$ cat config.mk
export PLATFORM = asap7
export DESIGN_NAME = leitor_matriz
export DESIGN_NICKNAME = d
export VERILOG_FILES = /design/src/rtl/leitor_matriz.sv
export SDC_FILE = /design/constraint.sdc
export NUM_CORES = 1
export LEC_CHECK = 0
export ABC_AREA = 1
export BUFFER_PORTS_ARGS = -buffer_cell BUFx2_ASAP7_75t_R
export CAP_MARGIN = 20
export CORE_MARGIN = 1.2
export CORE_UTILIZATION = 39
export CORNER = TC
export DETAILED_ROUTE_END_ITERATION = 10
export GPL_ROUTABILITY_DRIVEN = 0
export HOLD_SLACK_MARGIN = 12.0
export PLACE_DENSITY_LB_ADDON = 0.05
export RECOVER_POWER = 100
export SLEW_MARGIN = 0
export SYNTH_ARGS = -nofsm -noshare
export SYNTH_HDL_FRONTEND = slang
export SYNTH_SLANG_ARGS = --single-unit
$ cat constraint.sdc
# times in ps, capacitances in fF
create_clock -name clk -period 490 [get_ports clk]
set_input_delay 24.5 -clock clk [delete_from_list [all_inputs] [get_ports clk]]
set_output_delay 24.5 -clock clk [all_outputs]
set_load 5 [all_outputs]
$ cat src/rtl/leitor_matriz.sv
// Read-side streamer: captures a packed DIM x DIM signed matrix on start and
// emits it one element per valid/ready handshake, row-major or column-major.
module leitor_matriz #(
    parameter int DATA_W = 8,
    parameter int DIM    = 5,
    parameter int IDX_W  = 3
) (
    input  logic                      clk,
    input  logic                      reset,
    input  logic                      start,
    input  logic                      col_major,
    input  logic [DIM*DIM*DATA_W-1:0] matriz_in,
    output logic                      busy,
    output logic                      out_valid,
    input  logic                      out_ready,
    output logic [DATA_W-1:0]         out_data,
    output logic [IDX_W-1:0]          out_row,
    output logic [IDX_W-1:0]          out_col,
    output logic                      out_last,
    output logic                      done
);

    localparam int MAT_W = DIM * DIM * DATA_W;
    localparam logic [IDX_W-1:0] LAST_IDX = IDX_W'(DIM - 1);

    typedef enum logic [1:0] {
        IDLE,
        STREAM,
        FIN
    } state_t;

    state_t               state_q, state_d;
    logic [MAT_W-1:0]     mat_q, mat_d;
    logic                 colMajor_q, colMajor_d;
    logic [IDX_W-1:0]     row_q, row_d;
    logic [IDX_W-1:0]     col_q, col_d;
    logic [IDX_W-1:0]     advRow, advCol;
    logic                 isLast;
    logic                 handshake;
    logic [DATA_W-1:0]    grid [DIM][DIM];

    for (genvar r = 0; r < DIM; r++) begin : gRow
        for (genvar c = 0; c < DIM; c++) begin : gCol
            assign grid[r][c] = mat_q[(r*DIM+c)*DATA_W +: DATA_W];
        end
    end

    assign isLast    = (row_q == LAST_IDX) && (col_q == LAST_IDX);
    assign handshake = (state_q == STREAM) && out_ready;

    assign busy      = (state_q == STREAM);
    assign out_valid = (state_q == STREAM);
    assign out_last  = (state_q == STREAM) && isLast;
    assign done      = (state_q == FIN);
    assign out_data  = grid[row_q][col_q];
    assign out_row   = row_q;
    assign out_col   = col_q;

    // Nested wrap counters: the inner index is col in row-major order and
    // row in column-major order; the final wrap lands back on (0,0).
    always_comb begin
        advRow = row_q;
        advCol = col_q;
        if (!colMajor_q) begin
            if (col_q == LAST_IDX) begin
                advCol = '0;
                advRow = (row_q == LAST_IDX) ? '0 : row_q + IDX_W'(1);
            end else begin
                advCol = col_q + IDX_W'(1);
            end
        end else begin
            if (row_q == LAST_IDX) begin
                advRow = '0;
                advCol = (col_q == LAST_IDX) ? '0 : col_q + IDX_W'(1);
            end else begin
                advRow = row_q + IDX_W'(1);
            end
        end
    end

    always_comb begin
        state_d    = state_q;
        mat_d      = mat_q;
        colMajor_d = colMajor_q;
        row_d      = row_q;
        col_d      = col_q;
        unique case (state_q)
            IDLE: begin
                if (start) begin
                    state_d    = STREAM;
                    mat_d      = matriz_in;
                    colMajor_d = col_major;
                    row_d      = '0;
                    col_d      = '0;
                end
            end
            STREAM: begin
                if (handshake) begin
                    row_d = advRow;
                    col_d = advCol;
                    if (isLast) begin
                        state_d = FIN;
                    end
                end
            end
            FIN: begin
                state_d = IDLE;
            end
            default: begin
                state_d = IDLE;
            end
        endcase
    end

    always_ff @(posedge clk or negedge reset) begin
        if (!reset) begin
            state_q    <= IDLE;
            mat_q      <= '0;
            colMajor_q <= 1'b0;
            row_q      <= '0;
            col_q      <= '0;
        end else begin
            state_q    <= state_d;
            mat_q      <= mat_d;
            colMajor_q <= colMajor_d;
            row_q      <= row_d;
            col_q      <= col_d;
        end
    end

endmodule

Word-level counts from Yosys, hierarchy flattened
Index checks and enable logic that the tools add are counted.
- add/sub/neg operators: 2
- $mul: 0
- div/mod/pow operators: 0
- $lt $le $gt $ge: 2
- equal/unequal tests: 9
- shift-type cells: 0
- muxes and demuxes: 21
- bitwise gates (word level): 2
- reduce and logical (&&, ||, !) cells: 9
- operators with widths (kind ; count):
    40-bit binary-select mux with 3-bit select ; 1
    40-bit 2-to-1 mux ; 2
    3-bit 2-to-1 mux ; 9
    8-bit binary-select mux with 3-bit select ; 1
    8-bit 2-to-1 mux ; 2
    3-bit one-hot mux with 2 select lines ; 2
    4-bit greater-or-equal comparator, second input constant ; 2
    3-bit NOT with 4-bit output ; 2
    4-bit AND reduction ; 2
    3-bit by 1-bit adder with 3-bit output, second input constant ; 2
    3-bit equality test, second input constant ; 2
    2-bit 2-to-1 mux ; 3
    2-bit by 1-bit != test with 1-bit output, second input constant ; 2
    2-bit one-hot mux with 2 select lines ; 1
    1-bit logical AND ; 3
    3-bit by 1-bit != test with 1-bit output, second input constant ; 1
    3-bit by 2-bit != test with 1-bit output, second input constant ; 1
    3-bit AND reduction ; 1
    2-bit by 1-bit equality test with 1-bit output, second input constant ; 1
    2-bit equality test, second input constant ; 1
    2-bit logical NOT ; 1
    2-bit != test, second input constant ; 1
    2-bit AND reduction ; 1
    2-bit nonzero test ; 1
- register bits after elaboration: 209
- bits in latches: 0
- bits in writable memories: 0
- ROM bits: 0
- bits of input ports: 205
- output and inout port bits: 18
- memories kept: 0

Logic depth before layout (Yosys ltp)
Gate-level depths: netlist (run 1).
- depth in word-level cells: 7
- depth in mapped cells: 11
- depth with buffers taken out: 8

Worst setup path after synthesis (run 1)
Ideal clock, no wire load.
- path type: register -> output
- start point: reg row_q[2] (netlist: out_row[2])
- end point: out out_data[0]
- data arrival time: 264.7 ps
- slack: 200.8 ps
- stages on the path, launching flop included: 9
- buffers on the path: 1
- path through: DFFASRHQNx1 > INVx1 > NAND2x2 > BUFx6f > NOR2x1 > OAI21x1 > NAND2x1 > NOR2x1 > OAI21x1
- cells in the longest elaborated chain, start to end: 7
- ends and longest elaborated chain (element ; line ; RTL):
    start, declared ; 35 ; logic [IDX_W-1:0] row_q, row_d;
    start signal, assigned ; 126 ; row_q <= row_d;
    3-bit NOT with 4-bit output (implied by the code) ; 55 ; assign out_data = grid[row_q][col_q];
    40-bit binary-select mux with 3-bit select ; 55 ;
    40-bit 2-to-1 mux (implied by the code) (2 in series) ; 55 ;
    8-bit binary-select mux with 3-bit select ; 55 ;
    8-bit 2-to-1 mux (implied by the code) (2 in series) ; 55 ;
    end, declared ; 16 ; output logic [DATA_W-1:0] out_data,
No other way between the ends. The select of a mux whose other input is x is not followed.

Worst setup path after layout (run 1)
- start point: reg state_q[1]
- end point: reg mat_q[142]
- cells in the longest elaborated chain, start to end: 2
- ends and longest elaborated chain (element ; line ; RTL):
    start, declared ; 32 ; state_t state_q, state_d;
    start signal, assigned ; 123 ; state_q <= state_d;
    2-bit logical NOT ; 87 ; unique case (state_q)
    2-bit AND reduction (no line) ; - ;
    end signal, assigned ; 124 ; mat_q <= mat_d;
    end, declared ; 33 ; logic [MAT_W-1:0] mat_q, mat_d;
No other way between the ends.
A chain may end at the register's enable or synchronous reset.

==> flow_summary_export.csv, run 1 <==
group,metric,value,unit
pwr,p_total,3.23,mW
timing,whs,-7.23,ps
critical_path,slowest_stage,"BUFx3",
cells_and_area,antennaDiodeCount,0,
hold_path,min_path_type,"in -> reg",
synthesis,avgSynthCellArea,0.144,µm²
critical_path,r2r_start,"state_q[1]",
timing,rsz0062_at_grt,"false",
drt,drtIter0Drc,268,
synthesis,ys_ff_latch,209,
cts,numCtsBuffers,27,
synthesis,ys_warn_count,1,
pwr,p_leak,179,nW
pwr,power_density,12800,nW/µm²
timing,hold_violations,130,
cells_and_area,area_delta_synth_final,53.9,%
cells_and_area,drive_gt1_frac,0.467,
cts,clk_pin_slew_worst_paths,16,ps
timing,timing.final.crit_share,0.955,
timing,tightest_slew,364,ps
floorplan,io-pin-count,223,
placement,pre_cts_slack,92.4,ps
synthesis,synth.distinct_cells,26,
global_routing,grt_max_degree,93,
cts,clk_latency,102,ps
run_status,violations,"negative hold slack, max-slew violations",
critical_path,max_stage_delay,108,ps
critical_path,rrSetupSlack,22,ps
critical_path,cp-endpoint,"mat_q[142]",
floorplan,core,413,µm²
critical_path,crit_path_start,"state_q[1]",
critical_path,worstSetupEndpointType,"register",
critical_path,startpoint_type,"register",
cts,h-tree-depth,1,
placement,hpwl,3120,µm
critical_path,crit_family,"buffers and inverters",
global_routing,grt_pass1_wl,6800,µm
timing,setup_viol,0,
placement,port_buffers,222,
critical_path,crit_top_cell,"BUFx2",
synthesis,synth_top_area_share,0.484,
timing,max_freq,2.14,GHz
drt,ant_nets,0,
critical_path,cp_num_buf_inv,3,
critical_path,ff2ff_path_depth,6,
floorplan,start_util,0.396,
critical_path,worst_ep_arrival_time,561,ps
drt,totalWireLength,4850,µm
timing,period_minus_slack,468,ps
floorplan,rows,75,
synthesis,synth_area_leaders,"DFFASRHQNx1 (48%), NOR2x1 (20%), AO21x1 (12%), OAI21x1 (7.5%), BUFx2 (2.6%)",
run_status,status,"finished with violations",
pwr,vdd_drop_max,4.66,mV
cts,cts.path.max_buffers,3,
cells_and_area,stdcell_count,2471,
cts,cts_tree,"built",
timing,fin_tns_setup,0,ps
cts,clock-sinks,209,
cells_and_area,fin_nets,2508,
critical_path,r2r-end,"mat_q[142]",
floorplan,die_w,22.9,µm
timing,worst_slack,22.0,ps
critical_path,required,583,ps
timing,slew_violations,154,
drt,routed_via_density,5.99,
critical_path,cp_num_cells,6,
floorplan,die_h,22.9,µm
global_routing,track_usage,0.101,
critical_path,path_cells,"AND3x1 > BUFx2 > BUFx3 > NOR2x1 > AO21x1 > BUFx2",
cts,clockRootBuffer,"BUFx4",
synthesis,mappedNetlistArea,164,µm²
floorplan,die_area,524,µm²
global_routing,grt_pass1_vias,12300,
drt,drtPass1Iterations,4,
synthesis,yosys.area.top_type,"DFFASRHQNx1",
synthesis,seq_area_frac_synth,0.484,
timing,skew,7.96,ps
placement,place_inst,1657,
synthesis,synth_cells,1135,
critical_path,crit_type,"reg -> reg",
drt,drcViolationCount,0,
critical_path,cp_max_fo,92,
timing,relSlewSlack,-0.138,
drt,wire_per_inst,1.96,µm
job,maxCapViolCount,0,
global_routing,grt_overflow,0,
drt,via_count,14800,
report_power, final:
group	internal [mW]	leakage, nW	switching, mW
Combinational	0.831	130	0.853
Clock	0.263	9.28	0.188
Sequential	0.872	40.1	0.224
state kept, by name (all words and copies together) (netlist names):
signal	cells
out_row	3
state_q	2
out_col	3
colMajor_q	1
mat_q	200
cell type report:
cell class | instances | area, µm²
Fill cell | 2311 | 161
Inverter | 45 | 2.11
Sequential cell | 209 | 79.2
Tie cell | 209 | 9.14
Tap cell | 150 | 4.37
Timing Repair inverter | 2 | 0.146
Timing Repair Buffer | 1008 | 74.3
Clock buffer | 46 | 6.90
Clock inverter | 1 | 0.117
Multi-Input combinational cell | 801 | 75.8
cells in the mapped netlist, drive strengths merged:
master / n
AOI21: 32
AND2: 3
OA21: 12
AO21: 216
AND3: 7
TIEHI: 1
OR2: 1
OR3: 3
BUF: 79
AOI22: 16
INV: 45
NOR2: 380
AOI211: 1
OAI21: 105
DFFASRHQN: 209
NAND2: 25
cell usage in the layout (no fill, tap or decap):
cell type	synthesis	layout
BUFx2	59	998
NOR2x1	377	375
AO21x1	216	216
DFFASRHQNx1	209	209
TIEHIx1	1	209
OAI21x1	105	105
INVx1	42	42
AOI21x1	32	32
BUFx8	0	30
NAND2x1	22	23
AOI22x1	16	16
OA21x2	12	12
BUFx3	7	10
BUFx6f	6	9
AND3x1	7	7
NOR2x2	3	5
BUFx4	0	4
AND2x2	2	3
OR3x1	3	3
BUFx10	0	3
INVx2	2	2
INVx6	0	2
NAND2x2	3	2
INVx5	0	1
OR2x6	1	1
AOI211x1	1	1
INVx4	0	1
kinds of logic after synthesis:
group | after synthesis | share of synthesized area
simple gates | 419 | 0.227
compound gates | 382 | 0.236
flops | 209 | 0.484
buf+inv | 124 | 0.0536
other cells | 1 | 0.000267
metal layers:
layer	vias up	global-route usage	wire length, µm
M2	8078	0.242	1880
M6	0	0	0
M3	730	0.202	2430
M1	5832	-	-
M7	-	0	0
M4	159	0.0226	337
M5	0	0.0261	203
worst register-to-register path, stage by stage (launching register included):
cell	delay (ps)
DFFASRHQNx1	75
AND3x1	50
BUFx2	55
BUFx3	112
NOR2x1	117
AO21x1	30
BUFx2	21
stage by stage:
stage               instance area (µm²)   util
detailed placement                  189  0.458
floorplan                           173      -
global placement                    189  0.458
CTS                                 222  0.536
global route                        252  0.610
finish                              252  0.610
worst min path at each step:
stage | from | end | slack [ps] | cells past startpoint
after floorplan | reset | colMajor_q | 3 | 0
after global routing | matriz_in[191] | mat_q[191] | -16 | 5
after CTS | matriz_in[150] | mat_q[150] | -62 | 2
final | matriz_in[186] | mat_q[186] | -7 | 5
after detailed placement | reset | mat_q[127] | 36 | 1
after global placement | reset | mat_q[47] | 39 | 1
timing repair:
action	4_1_cts	5_1_grt
gates cloned	0	2
endpoints found under the setup margin	8	8
hold endpoints to repair	322	205
pin swaps	0	1
setup buffers	0	8
hold buffers	344	413
(Power assumes the default switching activity.)
==> run 2: changes to the inputs <==
SETUP_SLACK_MARGIN = 50.0   (was default)
==> run 2 against run 1 <==
The run still ends with negative hold slack, max-slew violations unresolved. Non-clock buffer count up 4. Final cell count up 0.20%. Sequential cell count is the same. Worst setup slack gained 23 ps. Clock-buffer cell count unchanged. Sequential share of layout area decreased by 0.34 points. Clock power is essentially flat.
==> flow_summary_export.csv, run 2 (same netlist as run 1, synthesis figures left out) <==
group,metric,value,unit
cts,clockRootBuffer,"BUFx4",
cells_and_area,layout.filler_cells,2297,
timing,rsz0062_at_grt,"false",
timing,timing.final.crit_share,0.907,
global_routing,grt_pass1_vias,12400,
drt,wire_per_inst,1.99,µm
global_routing,grt_pass1_wl,6850,µm
timing,max_freq,2.25,GHz
timing,tightest_slew,340,ps
cells_and_area,regArea,79.2,µm²
cells_and_area,largest_reg_flops,200,
cells_and_area,drive_gt1_frac,0.474,
cts,cts_tree,"built",
placement,dpl_cell_area,189,µm²
cts,clock-sinks,209,
placement,port_buffers,222,
cts,cts.path.max_buffers,3,
drt,drtIter0Drc,297,
cts,clk_pin_slew_worst_paths,16,ps
critical_path,startpoint_type,"register",
floorplan,die_h,22.9,µm
timing,period_minus_slack,444,ps
floorplan,rows,75,
critical_path,max_stage_delay,55,ps
timing,fin_tns_setup,0,ps
timing,setup_viol,0,
critical_path,cp_max_fo,16,
cts,clk_latency,103,ps
cts,h-tree-depth,1,
floorplan,die_w,22.9,µm
global_routing,grt_max_degree,93,
cts,numCtsBuffers,27,
critical_path,path_cells,"BUFx2 > INVx8 > BUFx12f > NOR2x1 > OAI21x1 > AOI21x1 > OAI21x1 > NAND2x1 > NOR2x1 > OAI21x1 > BUFx3",
cells_and_area,mostFrequentLayoutCell,"BUFx2",
cells_and_area,multiInputGateArea,76.7,µm²
timing,skew,7.41,ps
global_routing,track_usage,0.102,
floorplan,io-pin-count,223,
drt,drtPass1Iterations,4,
drt,totalWireLength,4940,µm
drt,drcViolationCount,0,
critical_path,crit_type,"reg -> out",
drt,routed-wl-m4,339,µm
pwr,power_density,12900,nW/µm²
floorplan,core,413,µm²
critical_path,required,466,ps
cells_and_area,final_area,255,µm²
critical_path,crit_top_cell,"OAI21x1",
cells_and_area,layout_common_cells,"BUFx2 (992), NOR2x1 (361), AO21x1 (216)",
run_status,violations,"negative hold slack, max-slew violations",
timing,relSlewSlack,-0.0616,
run_status,status,"finished with violations",
critical_path,slowest_stage,"DFFASRHQNx1",
cells_and_area,area_delta_synth_final,55.6,%
timing,whs,-7.37,ps
cells_and_area,fin_nets,2513,
drt,ant_nets,0,
drt,routed_via_density,6.06,
critical_path,worst_ep_arrival_time,420,ps
timing,hold_violations,130,
floorplan,start_util,0.396,
pwr,vdd_drop_max,4.34,mV
hold_path,min_path_type,"in -> reg",
cells_and_area,antennaDiodeCount,0,
floorplan,die_area,524,µm²
cells_and_area,regMostFlops,"mat_q",
global_routing,grt_overflow,0,
timing,slew_violations,103,
placement,hpwl,3120,µm
drt,routedLengthm2,1920,µm
drt,via_count,15000,
job,maxCapViolCount,0,
drt,m3_length,2490,µm
critical_path,worstSetupEndpointType,"output pin",
pwr,p_leak,183,nW
## run 2: cell count changes in the layout (fill, tap and decap cells not counted), moves of 3 or more
| cell | before | now |
|---|---|---|
| NOR2x1 | 375 | 361 |
| NOR2x2 | 5 | 20 |
| BUFx2 | 998 | 992 |
| BUFx4f | 0 | 3 |
| BUFx12f | 0 | 4 |
## run 2: through the flow
step / hold WS [ps] / util / setup WS (ps) / std cells / total power, mW
final: -7.37 / 0.617 / 45.5 / 2476 / 3.30
after global routing: -15.7 / 0.617 / 26.2 / 2476 / 3.42
after CTS: -62.5 / 0.539 / 49.6 / 2056 / 3.09
after detailed placement: 36.5 / 0.458 / 92.4 / 1657 / 2.46
after global placement: 38.9 / 0.458 / 92.8 / 1657 / 2.45
after floorplan: 3.34 / - / 201 / 1343 / 2.23
## run 2: timing repair
action	in CTS	in global routing
setup buffers	6	3
hold endpoints to repair	322	205
setup endpoints to repair	8	8
pin swaps	2	14
hold buffers	344	413
gates cloned	2	4
## run 2: power by group
group	internal, mW	switching (mW)
clock	0.263	0.189
combinational	0.868	0.875
sequential	0.872	0.230
total	2.00	1.29
## run 2: cell type report
cell class              count  share of cell area
clock buffers              46              0.0271
clock inverters             1            0.000458
inverters                  45             0.00853
multi-input cells         802               0.301
flip-flops and latches    209               0.311
well taps                 150              0.0172
tie cells                 209              0.0359
repair buffers           1012               0.298
repair inverters            2            0.000687
## run 2: worst paths after layout
path | from | end | slack (ps) | cells past startpoint
max | out_row[0] | out_data[1] | 46 | 11
min | matriz_in[186] | mat_q[186] | -7 | 5
max reg2reg | state_q[1] | mat_q[142] | 85 | 6
min reg2reg | out_col[2] | out_col[2] | 87 | 2
max in group asynchronous | reset | mat_q[116] | 326 | 6
min in group asynchronous | reset | mat_q[84] | 48 | 6
## run 2: critical path: cells and delay by family, from the launching register on
| family | cells | cell delay (ps) |
|---|---|---|
| simple gates | 3 | 62 |
| compound gates | 4 | 65 |
| flops | 1 | 55 |
| buf+inv | 4 | 124 |
## run 2: routing by layer
metal | vias to the layer above | track usage | share of wire
M1 | 5843 | - | -
M3 | 731 | 0.204 | 0.50
M2 | 8269 | 0.245 | 0.39
M6 | 0 | 0 | 0
M5 | 0 | 0.0261 | 0.040
M4 | 158 | 0.0225 | 0.069
M7 | - | 0 | 0
==> run 3: changes to the inputs <==
CORE_UTILIZATION = 48   (was 39)
==> run 3 against run 2 <==
The flow still finishes with violations (negative hold slack, max-slew violations). Via count increased by 2.0%. First-iteration DRC count up 30%. Worst hold slack improved by 2.2 ps. Register-to-register slack lost 51 ps. Final area shrank 0.11%. Sequential share of layout area is essentially flat. Fmax down 2.3%. Power grew 1.2%. Final cell count is 1.0% lower. Combinational power grew 2%. Clock skew is 0.45 ps higher. Highest routed layer unchanged.
==> flow_summary_export.csv, run 3 (same netlist as run 1, synthesis figures left out) <==
group,metric,value,unit
drt,routedLengthm2,1720,µm
drt,m3_length,2410,µm
cts,h-tree-depth,1,
critical_path,worst_ep_arrival_time,547,ps
drt,drtPass1Iterations,4,
critical_path,path_cells,"AND3x1 > BUFx2 > NOR2x1 > AO21x1 > BUFx2",
pwr,vdd_drop_max,4.22,mV
timing,setup_viol,0,
placement,hpwl,2840,µm
drt,drtIter0Drc,385,
cells_and_area,fin_nets,2506,
floorplan,core,333,µm²
pwr,p_leak,183,nW
cells_and_area,final_util,0.764,
cells_and_area,layout.filler_cells,1631,
timing,relSlewSlack,-0.352,
job,maxCapViolCount,0,
cts,clock-sinks,209,
timing,hold_violations,130,
floorplan,io-pin-count,223,
drt,totalWireLength,4830,µm
drt,routed-wl-m4,510,µm
timing,whs,-5.18,ps
drt,ant_nets,0,
cells_and_area,regMostFlops,"mat_q",
timing,period_minus_slack,455,ps
cts,numCtsBuffers,27,
timing,timing.final.crit_share,0.929,
cts,clockRootBuffer,"BUFx4",
critical_path,startpoint_type,"register",
timing,rsz0062_at_grt,"true",
critical_path,worstSetupEndpointType,"register",
timing,skew,7.86,ps
critical_path,slowest_stage,"BUFx2",
drt,wire_per_inst,1.97,µm
cells_and_area,mostFrequentLayoutCell,"BUFx2",
cells_and_area,drive_gt1_frac,0.475,
drt,via_count,15300,
drt,routed_via_density,6.24,
cells_and_area,area_delta_synth_final,55.4,%
global_routing,grt_overflow,0,
global_routing,grt_pass1_vias,12500,
hold_path,min_path_type,"in -> reg",
floorplan,die_h,20.9,µm
global_routing,grt_max_degree,135,
timing,tightest_slew,433,ps
critical_path,crit_type,"reg -> reg",
cts,clk_latency,102,ps
cells_and_area,antennaDiodeCount,0,
floorplan,die_area,436,µm²
timing,slew_violations,326,
run_status,status,"finished with violations",
timing,max_freq,2.20,GHz
floorplan,die_w,20.9,µm
cts,cts_tree,"built",
global_routing,grt_pass1_wl,6480,µm
cells_and_area,layout_common_cells,"BUFx2 (983), NOR2x1 (352), AO21x1 (216)",
timing,fin_tns_setup,0,ps
placement,port_buffers,222,
critical_path,required,581,ps
cts,cts.path.max_buffers,3,
floorplan,rows,67,
timing,worst_slack,34.8,ps
drt,routed.top_layer,"M5",
critical_path,crit_top_cell,"BUFx2",
cts,clk_pin_slew_worst_paths,16,ps
run_status,violations,"negative hold slack, max-slew violations",
drt,drcViolationCount,0,
placement,pre_cts_slack,104,ps
critical_path,max_stage_delay,169,ps
floorplan,start_util,0.492,
pwr,power_density,13100,nW/µm²
critical_path,cp_max_fo,90,
cells_and_area,largest_reg_flops,200,
global_routing,track_usage,0.115,
## run 3: changes by cell type in the layout (fill, tap and decap cells not counted), moves of 3 or more
cell	previous run	this run
BUFx2	992	983
NOR2x1	361	352
NOR2x2	20	28
BUFx8	31	36
INVx3	0	4
BUFx10	4	1
BUFx4f	3	0
BUFx6f	9	6
## run 3: per-stage QoR
step / power [mW] / cell area [µm²] / instances
2_1_floorplan: 2.23 / 173 / 1343
3_3_place_gp: 2.44 / 189 / 1638
3_5_place_dp: 2.44 / 189 / 1638
4_1_cts: 3.07 / 221 / 2031
5_1_grt: 3.45 / 255 / 2451
6_report: 3.34 / 255 / 2451
## run 3: metal layers
metal | track usage | vias up
M1 | - | 5826
M2 | 0.283 | 8243
M3 | 0.223 | 1056
M4 | 0.0311 | 170
M5 | 0.0283 | 0
M6 | 0 | 0
M7 | 0 | -
## run 3: final timing paths
check,depth (start not counted),start,to,slack (ps)
worst max-delay path,5,state_q[1],mat_q[102],35
worst min-delay path,5,matriz_in[161],mat_q[161],-5
worst max register to register,5,state_q[1],mat_q[102],35
worst min register to register,2,out_col[2],out_col[2],81
max in group asynchronous,6,reset,mat_q[122],316
min in group asynchronous,6,reset,mat_q[116],49
## run 3: repair_timing
action / 4_1_cts / 5_1_grt
endpoints found under the hold margin: 278 / 278
setup buffers: 8 / 6
pin swaps: 1 / 18
endpoints found under the setup margin: 8 / 8
resized for setup: 13 / 51
gates cloned: 1 / 4
hold buffers: 339 / 410
## run 3: critical path, delay by kind of cell, from the launching register on
| family | cells | cell delay, ps |
|---|---|---|
| buffers and inverters | 2 | 191 |
| flip-flops | 1 | 75 |
| AND/OR/NAND/NOR | 2 | 100 |
| AO/OA/AOI/OAI | 1 | 33 |
## run 3: final cells by class
cell class	count	area, µm²	share of cell area
Timing Repair inverter	1	0.0729	0.000286
Clock buffer	43	6.79	0.0267
Multi-Input combinational cell	801	77.0	0.302
Timing Repair Buffer	1007	76.1	0.299
Clock inverter	2	0.146	0.000573
Tie cell	209	9.14	0.0359
Inverter	45	2.16	0.00848
Sequential cell	209	79.2	0.311
Tap cell	134	3.91	0.0154
## run 3: where the power goes
group	internal [mW]	leakage (nW)	switching, mW
logic	0.892	134	0.889
registers	0.873	40.1	0.236
clock network	0.261	9.21	0.186
total	2.03	183	1.31
